==> src/rtl/bus_snoop_responder.sv <==
// Snoop responder for an LLC bus port: accepts one bus operation at a time,
// spends a fixed snoop window (plus a write-back window on dirty read hits),
// then holds the snoop result until the LLC consumes it.
module bus_snoop_responder #(
    parameter int ADDR_BITS     = 32,
    parameter int SNOOP_LATENCY = 2,
    parameter int HITM_EXTRA    = 4
) (
    input  logic                 clk,
    input  logic                 rst,
    input  logic                 bus_req_valid,
    output logic                 bus_req_ready,
    input  logic [1:0]           bus_op,
    input  logic [ADDR_BITS-1:0] bus_addr,
    output logic                 rsp_valid,
    input  logic                 rsp_ready,
    output logic [1:0]           rsp_snoop,
    output logic [1:0]           rsp_op,
    output logic [ADDR_BITS-1:0] rsp_addr,
    output logic [31:0]          read_cnt,
    output logic [31:0]          write_cnt,
    output logic [31:0]          inval_cnt,
    output logic [31:0]          rwim_cnt,
    output logic [31:0]          hitm_cnt
);

    localparam logic [1:0] IDLE      = 2'd0;
    localparam logic [1:0] SNOOP     = 2'd1;
    localparam logic [1:0] WRITEBACK = 2'd2;
    localparam logic [1:0] RESPOND   = 2'd3;

    localparam logic [1:0] OP_READ  = 2'd0;
    localparam logic [1:0] OP_WRITE = 2'd1;
    localparam logic [1:0] OP_INVAL = 2'd2;
    localparam logic [1:0] OP_RWIM  = 2'd3;

    localparam logic [1:0] SNP_HIT   = 2'd0;
    localparam logic [1:0] SNP_HITM  = 2'd1;
    localparam logic [1:0] SNP_NOHIT = 2'd2;

    localparam logic [3:0] SNOOP_LOAD = 4'(SNOOP_LATENCY - 1);
    localparam logic [3:0] WB_LOAD    = 4'(HITM_EXTRA - 1);

    logic [1:0]           state_r;
    logic [1:0]           state_next_s;
    logic [3:0]           cnt_r;
    logic [1:0]           op_r;
    logic [ADDR_BITS-1:0] addr_r;
    logic [1:0]           snoop_r;
    logic [1:0]           snoop_s;
    logic                 wb_s;

    // Statistics never wrap: they stick at all-ones.
    function automatic logic [31:0] sat_inc(input logic [31:0] v);
        return (v == 32'hFFFF_FFFF) ? v : v + 32'd1;
    endfunction

    function automatic logic [1:0] snoop_of(input logic [1:0] a);
        logic [1:0] r;
        case (a)
            2'b00:   r = SNP_HIT;
            2'b01:   r = SNP_HITM;
            default: r = SNP_NOHIT;
        endcase
        return r;
    endfunction

    // Snoop decode of the captured address and next-state selection.
    always_comb begin
        snoop_s      = snoop_of(addr_r[1:0]);
        wb_s         = (snoop_s == SNP_HITM) && ((op_r == OP_READ) || (op_r == OP_RWIM));
        state_next_s = state_r;
        case (state_r)
            IDLE: begin
                if (bus_req_valid) state_next_s = SNOOP;
                else               state_next_s = IDLE;
            end
            SNOOP: begin
                if (cnt_r == 4'd0) state_next_s = wb_s ? WRITEBACK : RESPOND;
                else               state_next_s = SNOOP;
            end
            WRITEBACK: begin
                if (cnt_r == 4'd0) state_next_s = RESPOND;
                else               state_next_s = WRITEBACK;
            end
            RESPOND: begin
                if (rsp_ready) state_next_s = IDLE;
                else           state_next_s = RESPOND;
            end
            default: state_next_s = IDLE;
        endcase
    end

    // State, capture, response and statistics registers.
    always_ff @(posedge clk) begin
        if (rst) begin
            state_r       <= IDLE;
            bus_req_ready <= 1'b1;
            rsp_valid     <= 1'b0;
            rsp_snoop     <= SNP_NOHIT;
            rsp_op        <= 2'd0;
            rsp_addr      <= '0;
            cnt_r         <= 4'd0;
            op_r          <= 2'd0;
            addr_r        <= '0;
            snoop_r       <= SNP_NOHIT;
            read_cnt      <= 32'd0;
            write_cnt     <= 32'd0;
            inval_cnt     <= 32'd0;
            rwim_cnt      <= 32'd0;
            hitm_cnt      <= 32'd0;
        end else begin
            state_r       <= state_next_s;
            bus_req_ready <= (state_next_s == IDLE);
            case (state_r)
                IDLE: begin
                    if (bus_req_valid) begin
                        op_r   <= bus_op;
                        addr_r <= bus_addr;
                        cnt_r  <= SNOOP_LOAD;
                        case (bus_op)
                            OP_READ:  read_cnt  <= sat_inc(read_cnt);
                            OP_WRITE: write_cnt <= sat_inc(write_cnt);
                            OP_INVAL: inval_cnt <= sat_inc(inval_cnt);
                            OP_RWIM:  rwim_cnt  <= sat_inc(rwim_cnt);
                            default:  read_cnt  <= read_cnt;
                        endcase
                    end
                end
                SNOOP: begin
                    if (cnt_r == 4'd0) begin
                        snoop_r <= snoop_s;
                        if (wb_s) begin
                            cnt_r <= WB_LOAD;
                        end else begin
                            // Outputs only change when a new result is presented.
                            rsp_valid <= 1'b1;
                            rsp_snoop <= snoop_s;
                            rsp_op    <= op_r;
                            rsp_addr  <= addr_r;
                            if (snoop_s == SNP_HITM) hitm_cnt <= sat_inc(hitm_cnt);
                        end
                    end else begin
                        cnt_r <= cnt_r - 4'd1;
                    end
                end
                WRITEBACK: begin
                    if (cnt_r == 4'd0) begin
                        rsp_valid <= 1'b1;
                        rsp_snoop <= snoop_r;
                        rsp_op    <= op_r;
                        rsp_addr  <= addr_r;
                        if (snoop_r == SNP_HITM) hitm_cnt <= sat_inc(hitm_cnt);
                    end else begin
                        cnt_r <= cnt_r - 4'd1;
                    end
                end
                RESPOND: begin
                    if (rsp_ready) rsp_valid <= 1'b0;
                end
                default: begin
                    rsp_valid <= 1'b0;
                end
            endcase
        end
    end

endmodule

==> config.mk <==
export PLATFORM = ihp-sg13g2
export DESIGN_NAME = bus_snoop_responder
export DESIGN_NICKNAME = d
export VERILOG_FILES = /design/src/rtl/bus_snoop_responder.sv
export SDC_FILE = /design/constraint.sdc
export NUM_CORES = 1
export LEC_CHECK = 0
export BUFFER_PORTS_ARGS = -buffer_cell sg13g2_buf_2
export CAP_MARGIN = 0
export CORE_AREA = 30 30 294 297
export CTS_BUF_LIST = sg13g2_buf_8
export CTS_CLUSTER_DIAMETER = 50
export DETAILED_ROUTE_END_ITERATION = 10
export DIE_AREA = 0 0 324 327
export HOLD_SLACK_MARGIN = 0.06
export PLACE_DENSITY = 0.58
export SLEW_MARGIN = 5
export SYNTH_ARGS = -nofsm -noshare
export SYNTH_HDL_FRONTEND = slang
export SYNTH_SLANG_ARGS = --single-unit
==> constraint.sdc <==
create_clock -name clk -period 2.1 [get_ports clk]
set_input_delay 0.63 -clock clk [delete_from_list [all_inputs] [get_ports clk]]
set_output_delay 0.63 -clock clk [all_outputs]
set_load 0.05 [all_outputs]
==> ihp-sg13g2_excerpts/config.mk <==
# Excerpt of ihp-sg13g2/config.mk
# A value set with ?= is a default, which the design's own settings replace.
export DONT_USE_CELLS += \
sg13g2_lgcp_1 \
sg13g2_sighold \
sg13g2_slgcp_1 \
sg13g2_dfrbp_2
export IO_PLACER_V ?= Metal2
export IO_PLACER_H ?= Metal3
export CORE_MARGIN ?= 17.5
export PLACE_DENSITY ?= 0.65
export MIN_ROUTING_LAYER    ?= Metal2
export MAX_ROUTING_LAYER    ?= Metal5
==> ihp-sg13g2_excerpts/tech.lef <==
# Excerpt of ihp-sg13g2/lef/sg13g2_tech.lef
LAYER Metal1
  TYPE ROUTING ;
  DIRECTION HORIZONTAL ;
  PITCH 0.42 ;
  WIDTH 0.16 ;
END Metal1
LAYER Metal2
  TYPE ROUTING ;
  DIRECTION VERTICAL ;
  PITCH 0.48 ;
  WIDTH 0.20 ;
END Metal2
LAYER Metal3
  TYPE ROUTING ;
  DIRECTION HORIZONTAL ;
  PITCH 0.42 ;
  WIDTH 0.20 ;
END Metal3
LAYER Metal4
  TYPE ROUTING ;
  DIRECTION VERTICAL ;
  PITCH 0.48 ;
  WIDTH 0.20 ;
END Metal4
LAYER Metal5
  TYPE ROUTING ;
  DIRECTION HORIZONTAL ;
  PITCH 0.42 ;
  WIDTH 0.20 ;
END Metal5
# Excerpt of ihp-sg13g2/lef/sg13g2_stdcell.lef
SITE CoreSite
  CLASS CORE ;
  SIZE 0.48 BY 3.78 ;
END CoreSite
==> ihp-sg13g2_excerpts/setRC.tcl <==
# Excerpt of ihp-sg13g2/setRC.tcl
# Resistance in kohm and capacitance in pF, per um of wire. Final timing uses extracted values instead.
set_layer_rc -layer Metal2 -resistance 2.53519E-03 -capacitance 1.69121E-04
set_layer_rc -layer Metal3 -resistance 1.54329E-03 -capacitance 1.82832E-04
set_layer_rc -layer Metal4 -resistance 6.31424E-04 -capacitance 1.66454E-04
set_layer_rc -layer Metal5 -resistance 6.84051E-04 -capacitance 8.57431E-05
set_wire_rc -signal -resistance 2.07259E-03 -capacitance 1.73072E-04
set_wire_rc -clock -resistance 2.48603E-03 -capacitance 1.44812E-04
==> ihp-sg13g2_excerpts/cells.lib <==
/* An excerpt, not the whole library; the values are those that the flow read. It holds, for a
   selection of cell families, the type with the most total area after synthesis of run 1. It also
   covers part of the worst setup path after layout of run 1. Delay tables are given for some arcs
   of that path. Where several tables fit an arc's edges, the slowest sets its delay; tables that
   set no delay on this path are left out. Other cells, attributes and tables are omitted. */
/* ihp-sg13g2/lib/sg13g2_stdcell_typ_1p20V_25C.lib */
library (sg13g2_stdcell_typ_1p20V_25C) {
  delay_model : table_lookup;
  capacitive_load_unit (1,pf);
  leakage_power_unit : "1pW";
  time_unit : "1ns";
  voltage_unit : "1V";
  nom_temperature : 25;
  nom_voltage : 1.2;
  operating_conditions (sg13g2_stdcell_typ_1p20V_25C) {
    process : 1;
    temperature : 25;
    voltage : 1.2;
  }
  lu_table_template (TIMING_DELAY_7x7ds1) {
    variable_1 : input_net_transition;
    variable_2 : total_output_net_capacitance;
  }
  cell (sg13g2_a21oi_1) {
    area : 9.072;
    cell_leakage_power : 114.477;
    pin (Y) {
      direction : "output";
      function : "!((A1*A2)+B1)";
    }
    pin (A1) {
      direction : "input";
      capacitance : 0.00301392;
    }
    pin (A2) {
      direction : "input";
      capacitance : 0.00304949;
    }
    pin (B1) {
      direction : "input";
      capacitance : 0.00287829;
    }
  }
  cell (sg13g2_buf_2) {
    area : 9.072;
    pin (X) {
      direction : "output";
      function : "A";
      timing () {
        related_pin : "A";
        timing_sense : positive_unate;
        timing_type : combinational;
        cell_rise (TIMING_DELAY_7x7ds1) {
          index_1 ("0.0186, 0.0966, 0.174, 0.3294, 0.6408, 1.263, 2.5074");
          index_2 ("0.001, 0.0468, 0.078, 0.1296, 0.216, 0.36, 0.6");
          values ( \
            "0.0560683, 0.126202, 0.169967, 0.241918, 0.362315, 0.562233, 0.895548", \
            "0.0935084, 0.164723, 0.20844, 0.280341, 0.400506, 0.601202, 0.934418", \
            "0.117733, 0.190429, 0.234213, 0.306203, 0.42641, 0.626761, 0.960431", \
            "0.152792, 0.229717, 0.272788, 0.344359, 0.46425, 0.664215, 0.997503", \
            "0.200937, 0.287749, 0.330368, 0.401223, 0.520785, 0.719891, 1.05289", \
            "0.26609, 0.368462, 0.411913, 0.48229, 0.601108, 0.800279, 1.13212", \
            "0.354724, 0.48041, 0.528316, 0.600564, 0.719995, 0.917843, 1.24889" \
          );
        }
      }
    }
    pin (A) {
      direction : "input";
      capacitance : 0.00261926;
    }
  }
  cell (sg13g2_dfrbpq_1) {
    area : 48.9888;
    cell_leakage_power : 510.516;
    pin (Q) {
      direction : "output";
      function : "IQ";
    }
    pin (CLK) {
      direction : "input";
      capacitance : 0.00276968;
    }
    pin (D) {
      direction : "input";
      capacitance : 0.00141962;
    }
    pin (RESET_B) {
      direction : "input";
      capacitance : 0.00508666;
    }
    ff (IQ,IQN) {
      clear : "RESET_B'";
      clocked_on : "CLK";
      next_state : "D";
    }
  }
  cell (sg13g2_mux2_1) {
    area : 18.144;
    cell_leakage_power : 246.339;
    pin (X) {
      direction : "output";
      function : "(!S*A0)+(S*A1)";
      timing () {
        related_pin : "S";
        timing_sense : negative_unate;
        timing_type : combinational;
        when : "(A0 * !A1)";
        cell_fall (TIMING_DELAY_7x7ds1) {
          index_1 ("0.0186, 0.0966, 0.174, 0.3294, 0.6408, 1.263, 2.5074");
          index_2 ("0.001, 0.0234, 0.039, 0.0648, 0.108, 0.18, 0.3");
          values ( \
            "0.138607, 0.204684, 0.240811, 0.299048, 0.395457, 0.555442, 0.821987", \
            "0.171992, 0.237997, 0.274246, 0.332492, 0.428918, 0.58914, 0.855724", \
            "0.193266, 0.259153, 0.295551, 0.353757, 0.450214, 0.610351, 0.876965", \
            "0.223782, 0.289763, 0.326061, 0.384371, 0.480781, 0.640974, 0.90745", \
            "0.268417, 0.334422, 0.370815, 0.429111, 0.525507, 0.685743, 0.952196", \
            "0.330238, 0.396961, 0.433315, 0.491585, 0.588106, 0.748273, 1.01484", \
            "0.412935, 0.481315, 0.517845, 0.576458, 0.672935, 0.833431, 1.0999" \
          );
        }
      }
    }
    pin (A0) {
      direction : "input";
      capacitance : 0.00278055;
    }
    pin (A1) {
      direction : "input";
      capacitance : 0.00288461;
    }
    pin (S) {
      direction : "input";
      capacitance : 0.00505031;
    }
  }
  cell (sg13g2_nand2_1) {
    area : 7.2576;
    cell_leakage_power : 81.2456;
    pin (Y) {
      direction : "output";
      function : "!(A*B)";
    }
    pin (A) {
      direction : "input";
      capacitance : 0.00288593;
    }
    pin (B) {
      direction : "input";
      capacitance : 0.00297812;
    }
  }
  cell (sg13g2_nor2_1) {
    area : 7.2576;
    cell_leakage_power : 82.9235;
    pin (Y) {
      direction : "output";
      function : "!(A+B)";
    }
    pin (A) {
      direction : "input";
      capacitance : 0.00304068;
    }
    pin (B) {
      direction : "input";
      capacitance : 0.00291906;
    }
  }
  cell (sg13g2_nor4_1) {
    area : 10.8864;
    pin (Y) {
      direction : "output";
      function : "!(A+B+C+D)";
      timing () {
        related_pin : "C";
        timing_sense : negative_unate;
        timing_type : combinational;
        cell_rise (TIMING_DELAY_7x7ds1) {
          index_1 ("0.0186, 0.0966, 0.174, 0.3294, 0.6408, 1.263, 2.5074");
          index_2 ("0.001, 0.0234, 0.039, 0.0648, 0.108, 0.18, 0.3");
          values ( \
            "0.0976314, 0.364548, 0.54786, 0.850522, 1.35733, 2.20188, 3.60953", \
            "0.121566, 0.390387, 0.574334, 0.877756, 1.38513, 2.22972, 3.63807", \
            "0.138547, 0.414868, 0.598958, 0.902999, 1.41077, 2.25563, 3.66303", \
            "0.163263, 0.464243, 0.65016, 0.954189, 1.46602, 2.3075, 3.71508", \
            "0.196513, 0.553397, 0.750414, 1.06015, 1.56927, 2.41505, 3.82401", \
            "0.248166, 0.692321, 0.918785, 1.25439, 1.78005, 2.62844, 4.03674", \
            "0.331906, 0.897811, 1.17703, 1.5711, 2.1554, 3.04668, 4.46944" \
          );
        }
      }
    }
    pin (A) {
      direction : "input";
      capacitance : 0.00298675;
    }
    pin (B) {
      direction : "input";
      capacitance : 0.003003;
    }
    pin (C) {
      direction : "input";
      capacitance : 0.00297233;
    }
    pin (D) {
      direction : "input";
      capacitance : 0.00283259;
    }
  }
}
After elaboration in Yosys (flattened, before gate mapping)

Index checks and enable logic that the tools add are counted.

Output and inout port bits: 198
Bits in registers: 240

Eq/ne operators: 24
Bitwise operators: 4
Add/sub/neg operators: 6
Mux-type cells: 36
Reductions and logical operators: 21

Operators by type and width:

| kind                    | count |
|---|---|
| $mux W32                | 9 |
| $add A32 B1 Y32 const B | 5 |
| $eq A32 B32 Y1 const B  | 5 |
| $pmux W32 S2            | 2 |
| $reduce_and A4 Y1       | 6 |
| $mux W2                 | 8 |
| $mux W4                 | 4 |
| $ne A2 B2 Y1 const B    | 8 |
| $pmux W2 S2             | 3 |
| $pmux W4 S3             | 1 |
| $eq A2 B1 Y1 const B    | 5 |
| $eq A2 B2 Y1 const B    | 5 |
| $logic_not A2 Y1        | 5 |
| $pmux W2 S4             | 1 |
| $mux W1                 | 7 |
| $reduce_and A6 Y1       | 1 |
| $reduce_bool A3 Y1      | 2 |
| $reduce_and A5 Y1       | 1 |
| $logic_not A4 Y1        | 1 |
| $not A1 Y1              | 4 |
| $reduce_and A2 Y1       | 2 |
| $sub A4 B1 Y4 const B   | 1 |
| $ne A3 B3 Y1 const B    | 1 |
| $pmux W1 S3             | 1 |
| 3 further kinds         | 3 |

Logic depth before layout (Yosys ltp)

Gate-level depths: netlist of run 1.

Word-level depth: 8
Mapped depth: 9

Worst setup path before layout of run 1

No wires, ideal clock.

Path kind: input -> register
Start point: input port bus_op[1]
End point: register inval_cnt[22]
Library setup time: 122 ps
Slack: 401 ps
Arrival: 1577 ps
Stages: 7
Cells stage by stage: buf_4 -> nand2b_1 -> nand3b_1 -> or3_1 -> buf_2 -> nor4_1 -> mux2_1

Longest elaborated chain between the ends: 2

Ends and longest elaborated chain:

| element                            | RTL line | source |
|---|---|---|
| from (decl)                        | 13       | `input logic [1:0] bus_op,` |
| $eq A2 B2 Y1                       | 121      | `case (bus_op)` |
| $reduce_and A4 Y1 (no source line) | --       |  |
| to (signal assigned)               | 124      | `OP_INVAL: inval_cnt <= sat_inc(inval_cnt);` |
| to (decl)                          | 22       | `output logic [31:0] inval_cnt,` |

No other way between the ends.
A chain may end at the register's enable or synchronous reset.

Worst setup path in the final report of run 1

Start point: input port bus_req_valid
End point: register rwim_cnt[12]

Longest elaborated chain between the ends: 1

Ends and longest elaborated chain:

| element                            | RTL line | source |
|---|---|---|
| from (decl)                        | 11       | `input logic bus_req_valid,` |
| $reduce_and A4 Y1 (no source line) | --       |  |
| to (signal assigned)               | 125      | `OP_RWIM: rwim_cnt <= sat_inc(rwim_cnt);` |
| to (decl)                          | 23       | `output logic [31:0] rwim_cnt,` |

No other way between the ends.

Cells and area after synthesis of run 1, for the excerpt's cell types

Instances and area:

| cell             | count | area (um^2) |
|---|---|---|
| dfrbpq_1         | 240   | 11757.3 |
| nand2_1          | 198   | 1437.0 |
| a21oi_1          | 150   | 1360.8 |
| mux2_1           | 69    | 1251.9 |
| nor2_1           | 126   | 914.5 |
| buf_2            | 27    | 244.9 |
| nor4_1           | 21    | 228.6 |
| other types (34) | 670   | 6876.5 |
| total            | 1501  | 24071.6 |

Slew, load and delay along the final worst setup path of run 1

Loads are pin plus wire capacitance. Wire resistance can move a delay away from a plain table lookup.

Path kind: input -> register
Input arrival: 0.6300 ns

Arc by arc:

| cell    | timing arc | edge in and out | wire delay to the input (ns) | input transition (ns) | fanout | load (pF) | arc delay (ns) | arrival at the output (ns) |
|---|---|---|---|---|---|---|---|---|
| buf_2   | A to X     | rise to rise    | 0.0004                       | 0.0009                | 4      | 0.0194    | 0.0755         | 0.7060 |
| nor2b_1 | B_N to Y   | rise to rise    | 0.0002                       | 0.0488                | 3      | 0.0141    | 0.1615         | 0.8676 |
| buf_1   | A to X     | rise to rise    | 0.0002                       | 0.1374                | 5      | 0.0246    | 0.1638         | 1.0316 |
| and3_1  | B to X     | rise to rise    | 0.0005                       | 0.1070                | 6      | 0.0363    | 0.2452         | 1.2772 |
| nand2_1 | B to Y     | rise to fall    | 0.0011                       | 0.1573                | 6      | 0.0246    | 0.1945         | 1.4729 |
| nor4_1  | C to Y     | fall to rise    | 0.0004                       | 0.1819                | 1      | 0.0088    | 0.2367         | 1.7099 |
| mux2_1  | S to X     | rise to fall    | 0.0001                       | 0.2115                | 1      | 0.0023    | 0.2045         | 1.9145 |

Arrival: 1.9145 ns
Data required time: 2.2884 ns
Slack: 0.3739 ns

==> impl_metrics.py, run 1 <==
metrics = {
    "outcome": {
        "status": "finished clean",
    },
    "setup_path": {
        "critPathMaxFanout": 6,
        "worstPathArrival_ns": 1.91,
        "crit_required_ns": 2.29,
        "worst_path_dominant_cell_family": "simple AND/OR/NAND/NOR gates",
        "critical_path_class": "input port to flop",
        "worst_path_max_delay_cell": "and3_1",
        "crit_chain": "buf_2, nor2b_1, buf_1, and3_1, nand2_1, nor4_1, mux2_1",
        "slowest_delay_ns": 0.25,
        "worstSetupEndpointType": "flop",
        "path_buf_inv": 2,
        "start_kind": "input port",
    },
    "placed_design": {
        "place_hpwl_um": 44100,
        "dpl.cell_count": 1977,
        "port_buffers": 235,
        "routabilityCongestion": 0.545,
    },
    "sta": {
        "relSlewSlack_pct": 83.7,
        "setup_viol": 0,
        "holdWs_ns": 0.288,
        "rsz0062_at_grt": "false",
        "hold_viol": 0,
        "setup_tns_ns": 0,
        "fmax_mhz": 579,
        "clock_skew_ns": 0.0126,
        "slew_viol_final": 0,
        "worst_pin_slew_ns": 0.408,
        "drv_fanout": 0,
        "period_needed_ns": 1.73,
        "fin_crit_sh_pct": 82.2,
    },
    "drt": {
        "vias": 11600,
        "wire_per_inst_um": 26.6,
        "vias_per_cell": 5.59,
        "wl_metal4_um": 707,
        "drc": 0,
        "dr_wl_metal3_um": 26000,
        "drt_pass1_iterations": 4,
        "route.antenna.remaining_nets": 0,
        "drt_iter0_drc": 530,
        "wl_um": 55300,
        "metal2_length_um": 28600,
    },
    "floorplanning": {
        "core_region_area_mm2": 0.0697,
        "die-area_mm2": 0.106,
        "rows": 70,
        "initial_utilization_pct": 34.5,
        "nWellTaps": 0,
        "fp.dieW_um": 324,
        "ios": 236,
        "fp.dieH_um": 327,
    },
    "power_and_ir_drop": {
        "ir_drop_mv": 9.30,
        "powerDensity_mw_per_mm2": 408,
        "p_leak_nw": 2630,
        "power_mw": 12.1,
    },
    "cells_and_area": {
        "areaGrowthSynthToFinish_pct": 23.2,
        "fin_nets": 2077,
        "antenna_cells": 0,
        "seq_area_mm2": 0.0118,
        "post-route-util_pct": 42.5,
        "multi_input_area_mm2": 0.0108,
        "num-fill-cells": 4353,
        "drive_gt1_share_pct": 18.0,
        "stdcell_count": 2078,
    },
    "cts": {
        "cts_buffers": 60,
        "cts_num_sinks": 240,
        "cts_tree": "built",
        "clock_path_buffers": 3,
        "cts_max_level": 3,
        "clk_pin_slew_ns": 0.03,
        "postCtsSetupBuffers": 0,
        "cts_resized": 0,
        "cts_hold_buffers": 0,
        "worstSkewPairLatency_ns": 0.31,
        "cts_root_buffer": "buf_8",
    },
    "yosys": {
        "syn_area_per_cell_um2": 16.0,
        "synth_area_mm2": 0.0241,
        "synth.top_cell.area_share_pct": 48.8,
        "yosys_warnings": 1,
        "synth_top_area_cell": "dfrbpq_1",
        "ys_types": 41,
        "synth_cells": 1501,
        "yosys-top-cells-area": "dfrbpq_1, nand2_1, a21oi_1, mux2_1, nor2_1",
        "ys_seq_area_share_pct": 48.8,
        "synth-seq-cells": 240,
    },
    "global_route": {
        "grt_pass1_vias": 11800,
        "grt_overflow": 0,
        "grt_pass1_wl_um": 83200,
        "antenna_found_initial": 0,
        "grt_max_degree": 9,
        "grt_usage_pct": 6.67,
    },
    "flow_run": {
        "max-cap-violations": 0,
    },
    "hold_path": {
        "worstHoldPathType": "flop to flop",
    },
}
==> final cells by class <==
type / instances / area share (%)
Inverter: 63 / 1.16
Sequential cell: 240 / 39.7
Tie cell: 240 / 5.87
Timing Repair Buffer: 356 / 10.2
Clock buffer: 75 / 5.97
Clock inverter: 26 / 0.704
Multi-Input combinational cell: 1078 / 36.4
==> worst paths after layout <==
| check | from | end | slack, ns | cells past startpoint |
|---|---|---|---|---|
| hold / removal | addr_r[23]$_SDFFE_PP0P_ | rsp_addr[23]$_SDFFE_PP0P_ | 0.29 | 2 |
| setup / recovery | bus_req_valid | rwim_cnt[12]$_SDFFE_PP0P_ | 0.37 | 7 |
| setup reg to reg | state_r[1]$_SDFF_PP0_ | hitm_cnt[3]$_SDFFE_PP0P_ | 0.41 | 5 |
| hold reg to reg | addr_r[23]$_SDFFE_PP0P_ | rsp_addr[23]$_SDFFE_PP0P_ | 0.29 | 2 |
==> per-layer routing <==
metal | vias to the layer above | share of wire, % | track usage, %
Metal4 | 0 | 1.3 | 0.216
Metal1 | 6274 | - | -
Metal2 | 5205 | 52 | 15.5
Metal3 | 144 | 47 | 11.3
Metal5 | - | 0 | 0
==> tightest hold or removal path: cells and delay by family (launching register included) <==
family          cells  cell delay [ns]
compound gates      1             0.05
flops               1             0.17
simple gates        1             0.03
==> cell usage in the layout, fill, tap and decap left out, drive strengths merged <==
master,synthesis,routed
nor2b,60,60
or4,9,9
inv,63,89
a22oi,1,1
or3,43,43
buf,119,431
and2,22,22
mux2,69,69
xor2,1,1
and3,17,17
a21o,11,11
xnor2,3,3
and4,25,25
nand2b,8,8
nor3,91,91
nand3,63,63
nor2,130,130
a221oi,7,7
nand3b,7,7
nand2,200,200
mux4,1,1
o21ai,64,64
dfrbpq,240,240
nor4,36,36
tiehi,1,240
a21oi,156,156
nand4,45,45
or2,9,9
==> cell usage after synthesis, drive strengths merged <==
master  number
or3         43
mux4         1
o21ai       64
nand3       63
xor2         1
nor3        91
a21o        11
nand4       45
xnor2        3
a21oi      156
a22oi        1
nor2b       60
a221oi       7
nand2b       8
inv         63
and3        17
or4          9
nand3b       7
tiehi        1
and2        22
dfrbpq     240
and4        25
or2          9
nor4        36
nor2       130
buf        119
mux2        69
nand2      200
==> state kept, by name (all words and copies together), names as in the netlist, 4 cells and up <==
name	count
write_cnt	32
rsp_addr	32
rwim_cnt	32
read_cnt	32
hitm_cnt	32
addr_r	32
cnt_r	4
inval_cnt	32
==> power by group <==
part | internal, mW | switching, mW | total (mW)
clock network | 2.69 | 1.55 | 4.24
logic | 0.379 | 0.876 | 1.26
registers | 6.49 | 0.106 | 6.59
total | 9.55 | 2.53 | 12.1
==> cells by family after synthesis <==
logic type	count (synthesis)	synth area share (%)
AND/OR/NAND/NOR	765	29.8
XOR/XNOR	4	0.241
multiplexers	70	5.36
buffers and inverters	182	6.25
AO/OA/AOI/OAI	239	9.47
flip-flops	240	48.8
other	1	0.0302
==> stage by stage <==
stage	cell area (um2)	setup WS, ns
after floorplan	25800	0.401
after detailed placement	27700	0.0666
final	29600	0.374
after global routing	29600	0.232
after global placement	27700	0.0955
after CTS	29600	0.403
(Power assumes the default switching activity.)
==> run 2, diff against run 1 <==
Settings changed: ABC_AREA from default to 1, CORE_AREA 30 30 294 297 to 30 30 281 284, DIE_AREA 0 0 324 327 to 0 0 311 314, PLACE_DENSITY 0.58 to 0.59.
Clock period 2.1 ns to 1.8 ns, I/O delays scaled along.
==> run 2 against run 1 <==
The run now ends with setup timing unresolved. Die area is 7.8% lower. Clock skew is 0.00094 ns higher. Design area up 9.5%. Combinational power rose to 2.5 times the previous value. Global-route usage is 0.081 points higher. Critical path type is now flop to flop. Critical endpoint is now read_cnt[4]$_SDFFE_PP0P_. Highest routed layer unchanged.
==> impl_metrics.py, run 2 <==
metrics = {
    "outcome": {
        "status": "finished, violations left",
        "violations": "setup timing",
    },
    "floorplanning": {
        "nWellTaps": 0,
        "rows": 67,
        "core_region_area_mm2": 0.0635,
        "initial_utilization_pct": 34.3,
        "die-area_mm2": 0.0977,
        "fp.dieW_um": 311,
        "ios": 236,
        "fp.dieH_um": 314,
    },
    "setup_path": {
        "critical_path_class": "flop to flop",
        "worst_path_max_delay_cell": "dfrbpq_2",
        "crit_required_ns": 1.97,
        "worst_path_most_repeated_cell": "buf_1",
        "start_kind": "flop",
        "slowest_delay_ns": 0.19,
        "reg2reg_slack_ns": -0.77,
        "r2r_end": "read_cnt[4]$_SDFFE_PP0P_",
        "worstPathArrival_ns": 2.74,
        "crit_path_start": "read_cnt[1]$_SDFFE_PP0P_",
        "worstSetupEndpointType": "flop",
        "r2r-start": "read_cnt[1]$_SDFFE_PP0P_",
        "worstSetupEndpoint": "read_cnt[4]$_SDFFE_PP0P_",
        "critPathMaxFanout": 2,
        "rr_worst_depth": 33,
    },
    "global_route": {
        "grt_pass1_wl_um": 77500,
        "grt_max_degree": 9,
        "antenna_found_initial": 0,
        "grt_overflow": 0,
        "grt_pass1_vias": 11600,
        "grt_usage_pct": 6.75,
    },
    "placed_design": {
        "dpl.cell_count": 2118,
        "place_hpwl_um": 40600,
        "routabilityCongestion": 0.552,
        "place_area_mm2": 0.0278,
        "port_buffers": 235,
    },
    "power_and_ir_drop": {
        "power_mw": 16.1,
        "ir_drop_mv": 6.24,
        "p_leak_nw": 2120,
        "powerDensity_mw_per_mm2": 496,
    },
    "yosys": {
        "synth_common_cells": "dfrbpq_1, nand2_1, inv_1, a21oi_1, nor2_1",
        "synth_area_mm2": 0.0218,
        "synth.top_cell.area_share_pct": 54.0,
        "yosys_warnings": 1,
        "yosysMostFrequentCell": "dfrbpq_1",
        "ys_seq_area_share_pct": 54.0,
        "yosys-top-cells-area": "dfrbpq_1, a21oi_1, nand2_1, nor2_1, o21ai_1",
        "synth_cells": 1396,
        "syn_area_per_cell_um2": 15.6,
        "synth_top_area_cell": "dfrbpq_1",
        "ys.flop_type": "dfrbpq_1",
        "ys_types": 34,
        "synth-seq-cells": 240,
    },
    "cells_and_area": {
        "num-fill-cells": 3715,
        "mostFrequentLayoutCells": "buf_1, buf_2, tiehi",
        "antenna_cells": 0,
        "areaGrowthSynthToFinish_pct": 49.1,
        "fin_area_mm2": 0.0325,
        "layout_commonest_cell": "buf_1",
        "stdcell_count": 2346,
        "drive_gt1_share_pct": 34.1,
        "fin_nets": 2348,
    },
    "cts": {
        "cts_num_sinks": 240,
        "clk_pin_slew_ns": 0.03,
        "cts_max_level": 3,
        "cts_buffers": 57,
        "worstSkewPairLatency_ns": 0.30,
        "cts_tree": "built",
        "cts_root_buffer": "buf_8",
        "clock_path_buffers": 3,
    },
    "sta": {
        "hold_viol": 0,
        "worst_pin_slew_ns": 0.261,
        "setup_ws_ns": -0.770,
        "period_needed_ns": 2.57,
        "setup_viol": 159,
        "clock_skew_ns": 0.0135,
        "fin_crit_sh_pct": 143,
        "rsz0062_at_grt": "true",
        "slew_viol_final": 0,
        "drv_fanout": 0,
        "relSlewSlack_pct": 89.6,
        "fmax_mhz": 389,
    },
    "flow_run": {
        "max-cap-violations": 0,
    },
    "drt": {
        "drt_iter0_drc": 479,
        "wire_per_inst_um": 22.8,
        "drt_pass1_iterations": 5,
        "route.antenna.remaining_nets": 0,
        "vias_per_cell": 4.94,
        "wl_um": 53500,
        "drc": 0,
        "vias": 11600,
    },
    "hold_path": {
        "worstHoldPathType": "flop to flop",
    },
}
run 2: worst min-delay path by stage:
stage | startpoint | end | depth (start not counted)
after global routing | cnt_r[3]$_SDFFE_PP0P_ | cnt_r[3]$_SDFFE_PP0P_ | 2
after CTS | cnt_r[3]$_SDFFE_PP0P_ | cnt_r[3]$_SDFFE_PP0P_ | 2
final | cnt_r[3]$_SDFFE_PP0P_ | cnt_r[3]$_SDFFE_PP0P_ | 2
after global placement | cnt_r[3]$_SDFFE_PP0P_ | cnt_r[3]$_SDFFE_PP0P_ | 2
after floorplan | cnt_r[3]$_SDFFE_PP0P_ | cnt_r[3]$_SDFFE_PP0P_ | 2
after detailed placement | cnt_r[3]$_SDFFE_PP0P_ | cnt_r[3]$_SDFFE_PP0P_ | 2
run 2: stage by stage:
| stage | hold slack (ns) | setup TNS (ns) | worst slack [ns] | util, % |
|---|---|---|---|---|
| finish | 0.272 | -53.34 | -0.770 | 51.2 |
| global placement | 0.265 | -52.30 | -0.635 | 43.8 |
| global route | 0.295 | -85.09 | -0.914 | 51.2 |
| floorplan | 0.255 | -68.13 | -0.791 | - |
| CTS | 0.276 | -55.76 | -0.618 | 47.2 |
| detailed placement | 0.265 | -59.75 | -0.664 | 43.8 |
run 2: repair_timing:
action | CTS | global route
setup buffers | 23 | 120
hold endpoints to repair | 0 | 0
resized for setup | 48 | 281
endpoints found under the setup margin | 159 | 159
hold buffers | 0 | 0
pin swaps | 25 | 79
run 2: logic make-up after synthesis:
| family | Yosys count | share of synthesized area (%) |
|---|---|---|
| AOI/OAI and AO/OA | 279 | 11.8 |
| xor gates and xnor gates | 45 | 3.00 |
| buffers and inverters | 241 | 8.55 |
| DFF | 240 | 54.0 |
| other | 1 | 0.0333 |
| and+or+nand+nor | 590 | 22.7 |
run 2: worst max-delay path, delay by kind of cell, from the launching register on:
kind	cells	cell delay (ns)
buf+inv	27	1.84
flops	1	0.19
simple gates	4	0.26
compound gates	1	0.06
xor+xnor	1	0.09
run 2: area by class of cell:
| type | count | area, um2 | area share [%] |
|---|---|---|---|
| timing repair buffer | 680 | 6550 | 20.2 |
| clock inverter | 27 | 216 | 0.665 |
| inverter | 177 | 1050 | 3.23 |
| clock buffer | 68 | 1600 | 4.94 |
| sequential | 240 | 11800 | 36.3 |
| tie | 240 | 1740 | 5.36 |
| multi-input combinational | 914 | 9520 | 29.3 |
run 2: metal layers:
layer   global-route usage, %  wire (um)  share of wire (%)
Metal3                   11.2      23500                 44
Metal2                   16.3      29100                 54
Metal4                      0        992                1.9
Metal5                      0          0                  0
run 2: where the power goes:
part           switching, mW  total (mW)  internal [mW]
clock network           1.76        4.61           2.86
registers              0.207        8.33           8.12
logic                   2.01        3.18           1.17
==> run 3, diff against run 2 <==
Settings changed: SETUP_SLACK_MARGIN from default to 0.15.
==> run 3 against run 2 <==
The flow still finishes with violations (setup timing). First-iteration DRC count increased by 21%. Critical path depth increased by 2. Maximum frequency decreased by 7.7%. Register-to-register slack got worse by 0.22 ns. Clock skew decreased by 0.0016 ns. Sequential cell count unchanged. Worst setup slack got worse by 0.22 ns. Combinational power increased by 2%. Critical endpoint is now read_cnt[8]$_SDFFE_PP0P_. Largest power group unchanged.
==> impl_metrics.py, run 3 (same netlist as run 2, synthesis figures left out) <==
metrics = {
    "flow_run": {
        "max-cap-violations": 0,
    },
    "cts": {
        "clock_path_buffers": 3,
        "cts_hold_buffers": 0,
        "cts_root_buffer": "buf_8",
        "cts_num_sinks": 240,
        "worstSkewPairLatency_ns": 0.31,
        "cts_tree": "built",
        "clk_pin_slew_ns": 0.03,
        "cts_buffers": 57,
        "cts_max_level": 3,
    },
    "floorplanning": {
        "fp.dieH_um": 314,
        "ios": 236,
        "rows": 67,
        "core_region_area_mm2": 0.0635,
        "die-area_mm2": 0.0977,
        "nWellTaps": 0,
        "fp.dieW_um": 311,
        "initial_utilization_pct": 34.3,
    },
    "cells_and_area": {
        "fin_nets": 2529,
        "num-fill-cells": 3613,
        "drive_gt1_share_pct": 33.0,
        "antenna_cells": 0,
        "multi_input_area_mm2": 0.00954,
        "mostFrequentLayoutCells": "buf_1, buf_2, tiehi",
        "seq_area_mm2": 0.0118,
        "areaGrowthSynthToFinish_pct": 56.0,
        "layout_commonest_cell": "buf_1",
    },
    "drt": {
        "drt_iter0_drc": 579,
        "wire_per_inst_um": 22.6,
        "drt_pass1_iterations": 4,
        "vias": 12400,
        "vias_per_cell": 4.91,
        "route.antenna.remaining_nets": 0,
        "drc": 0,
        "wl_um": 57100,
    },
    "outcome": {
        "violations": "setup timing",
        "status": "finished, violations left",
    },
    "sta": {
        "hold_viol": 0,
        "period_needed_ns": 2.78,
        "rsz0062_at_grt": "true",
        "worst_pin_slew_ns": 0.252,
        "fmax_mhz": 359,
        "setup_ws_ns": -0.985,
        "clock_skew_ns": 0.0120,
        "setup_viol": 159,
        "fin_crit_sh_pct": 155,
        "drv_fanout": 0,
        "relSlewSlack_pct": 89.9,
        "slew_viol_final": 0,
        "holdWs_ns": 0.276,
    },
    "global_route": {
        "antenna_found_initial": 0,
        "grt_max_degree": 9,
        "grt_pass1_vias": 12400,
        "grt_overflow": 0,
        "grt_usage_pct": 7.30,
        "grt_pass1_wl_um": 84200,
    },
    "hold_path": {
        "min_from": "cnt_r[3]$_SDFFE_PP0P_",
        "worstHoldPathType": "flop to flop",
    },
    "setup_path": {
        "r2r-start": "read_cnt[0]$_SDFFE_PP0P_",
        "start_kind": "flop",
        "worst_path_most_repeated_cell": "buf_1",
        "worstPathArrival_ns": 2.97,
        "slowest_delay_ns": 0.19,
        "crit_required_ns": 1.99,
        "worstSetupEndpointType": "flop",
        "critical_path_class": "flop to flop",
        "critPathMaxFanout": 2,
        "worst_path_max_delay_cell": "dfrbpq_2",
        "crit_path_start": "read_cnt[0]$_SDFFE_PP0P_",
    },
    "placed_design": {
        "place_hpwl_um": 40400,
        "port_buffers": 235,
        "routabilityCongestion": 0.546,
    },
    "power_and_ir_drop": {
        "ir_drop_mv": 9.03,
        "power_mw": 16.0,
        "powerDensity_mw_per_mm2": 471,
        "p_leak_nw": 2050,
    },
}
run 3: cell types whose count changed in the layout (fill, tap and decap cells not counted), sizes merged:
cell  previous run  this run
buf            748       923
inv            204       212
run 3: metal layers:
layer / routed length, um / global-route usage [%] / up-vias / part of all wire, %
Metal3: 24700 / 11.6 / 209 / 43
Metal1: - / - / 6729 / -
Metal5: 0 / 0 / - / 0
Metal2: 31000 / 18.2 / 5488 / 54
Metal4: 1460 / 0.136 / 0 / 2.6
run 3: layout make-up:
type,count,area share (%)
clock buffers,62,4.30
tie cells,240,5.13
inverters,177,3.14
clock inverters,35,0.844
repair buffers,861,23.8
flip-flops and latches,240,34.7
multi-input cells,914,28.1
run 3: through the flow:
| step | setup TNS [ns] | instance area (um2) | std cells | util (%) | setup WS [ns] |
|---|---|---|---|---|---|
| after floorplan | -68.84 | 24100 | 1635 | - | -0.791 |
| after global placement | -55.91 | 28000 | 2118 | 44.0 | -0.552 |
| after detailed placement | -61.65 | 28000 | 2118 | 44.0 | -0.580 |
| after CTS | -58.50 | 32600 | 2446 | 51.4 | -0.567 |
| after global routing | -98.35 | 34000 | 2529 | 53.5 | -1.14 |
| final | -69.67 | 34000 | 2529 | 53.5 | -0.985 |
run 3: power breakdown:
| group | internal (mW) | switching [mW] |
|---|---|---|
| combinational | 1.21 | 2.04 |
| sequential | 8.12 | 0.214 |
| clock | 2.65 | 1.76 |
run 3: worst max-delay path: cells and delay by family, from the launching register on:
family	cells	cell delay (ns)
buffers and inverters	25	1.70
AND/OR/NAND/NOR	7	0.48
flip-flops	1	0.19
AO/OA/AOI/OAI	2	0.16
XOR/XNOR	1	0.09
run 3: final timing paths:
path	end	slack [ns]	depth (start not counted)
setup / recovery	read_cnt[8]$_SDFFE_PP0P_	-0.98	35
hold / removal	cnt_r[3]$_SDFFE_PP0P_	0.28	2
setup reg to reg	read_cnt[8]$_SDFFE_PP0P_	-0.98	35
hold reg to reg	cnt_r[3]$_SDFFE_PP0P_	0.28	2
run 3: repair_timing:
| item | 4_1_cts | 5_1_grt |
|---|---|---|
| pin swaps | 83 | 71 |
| setup endpoints to repair | 160 | 183 |
| setup buffers | 231 | 83 |
| gates resized for setup | 188 | 164 |
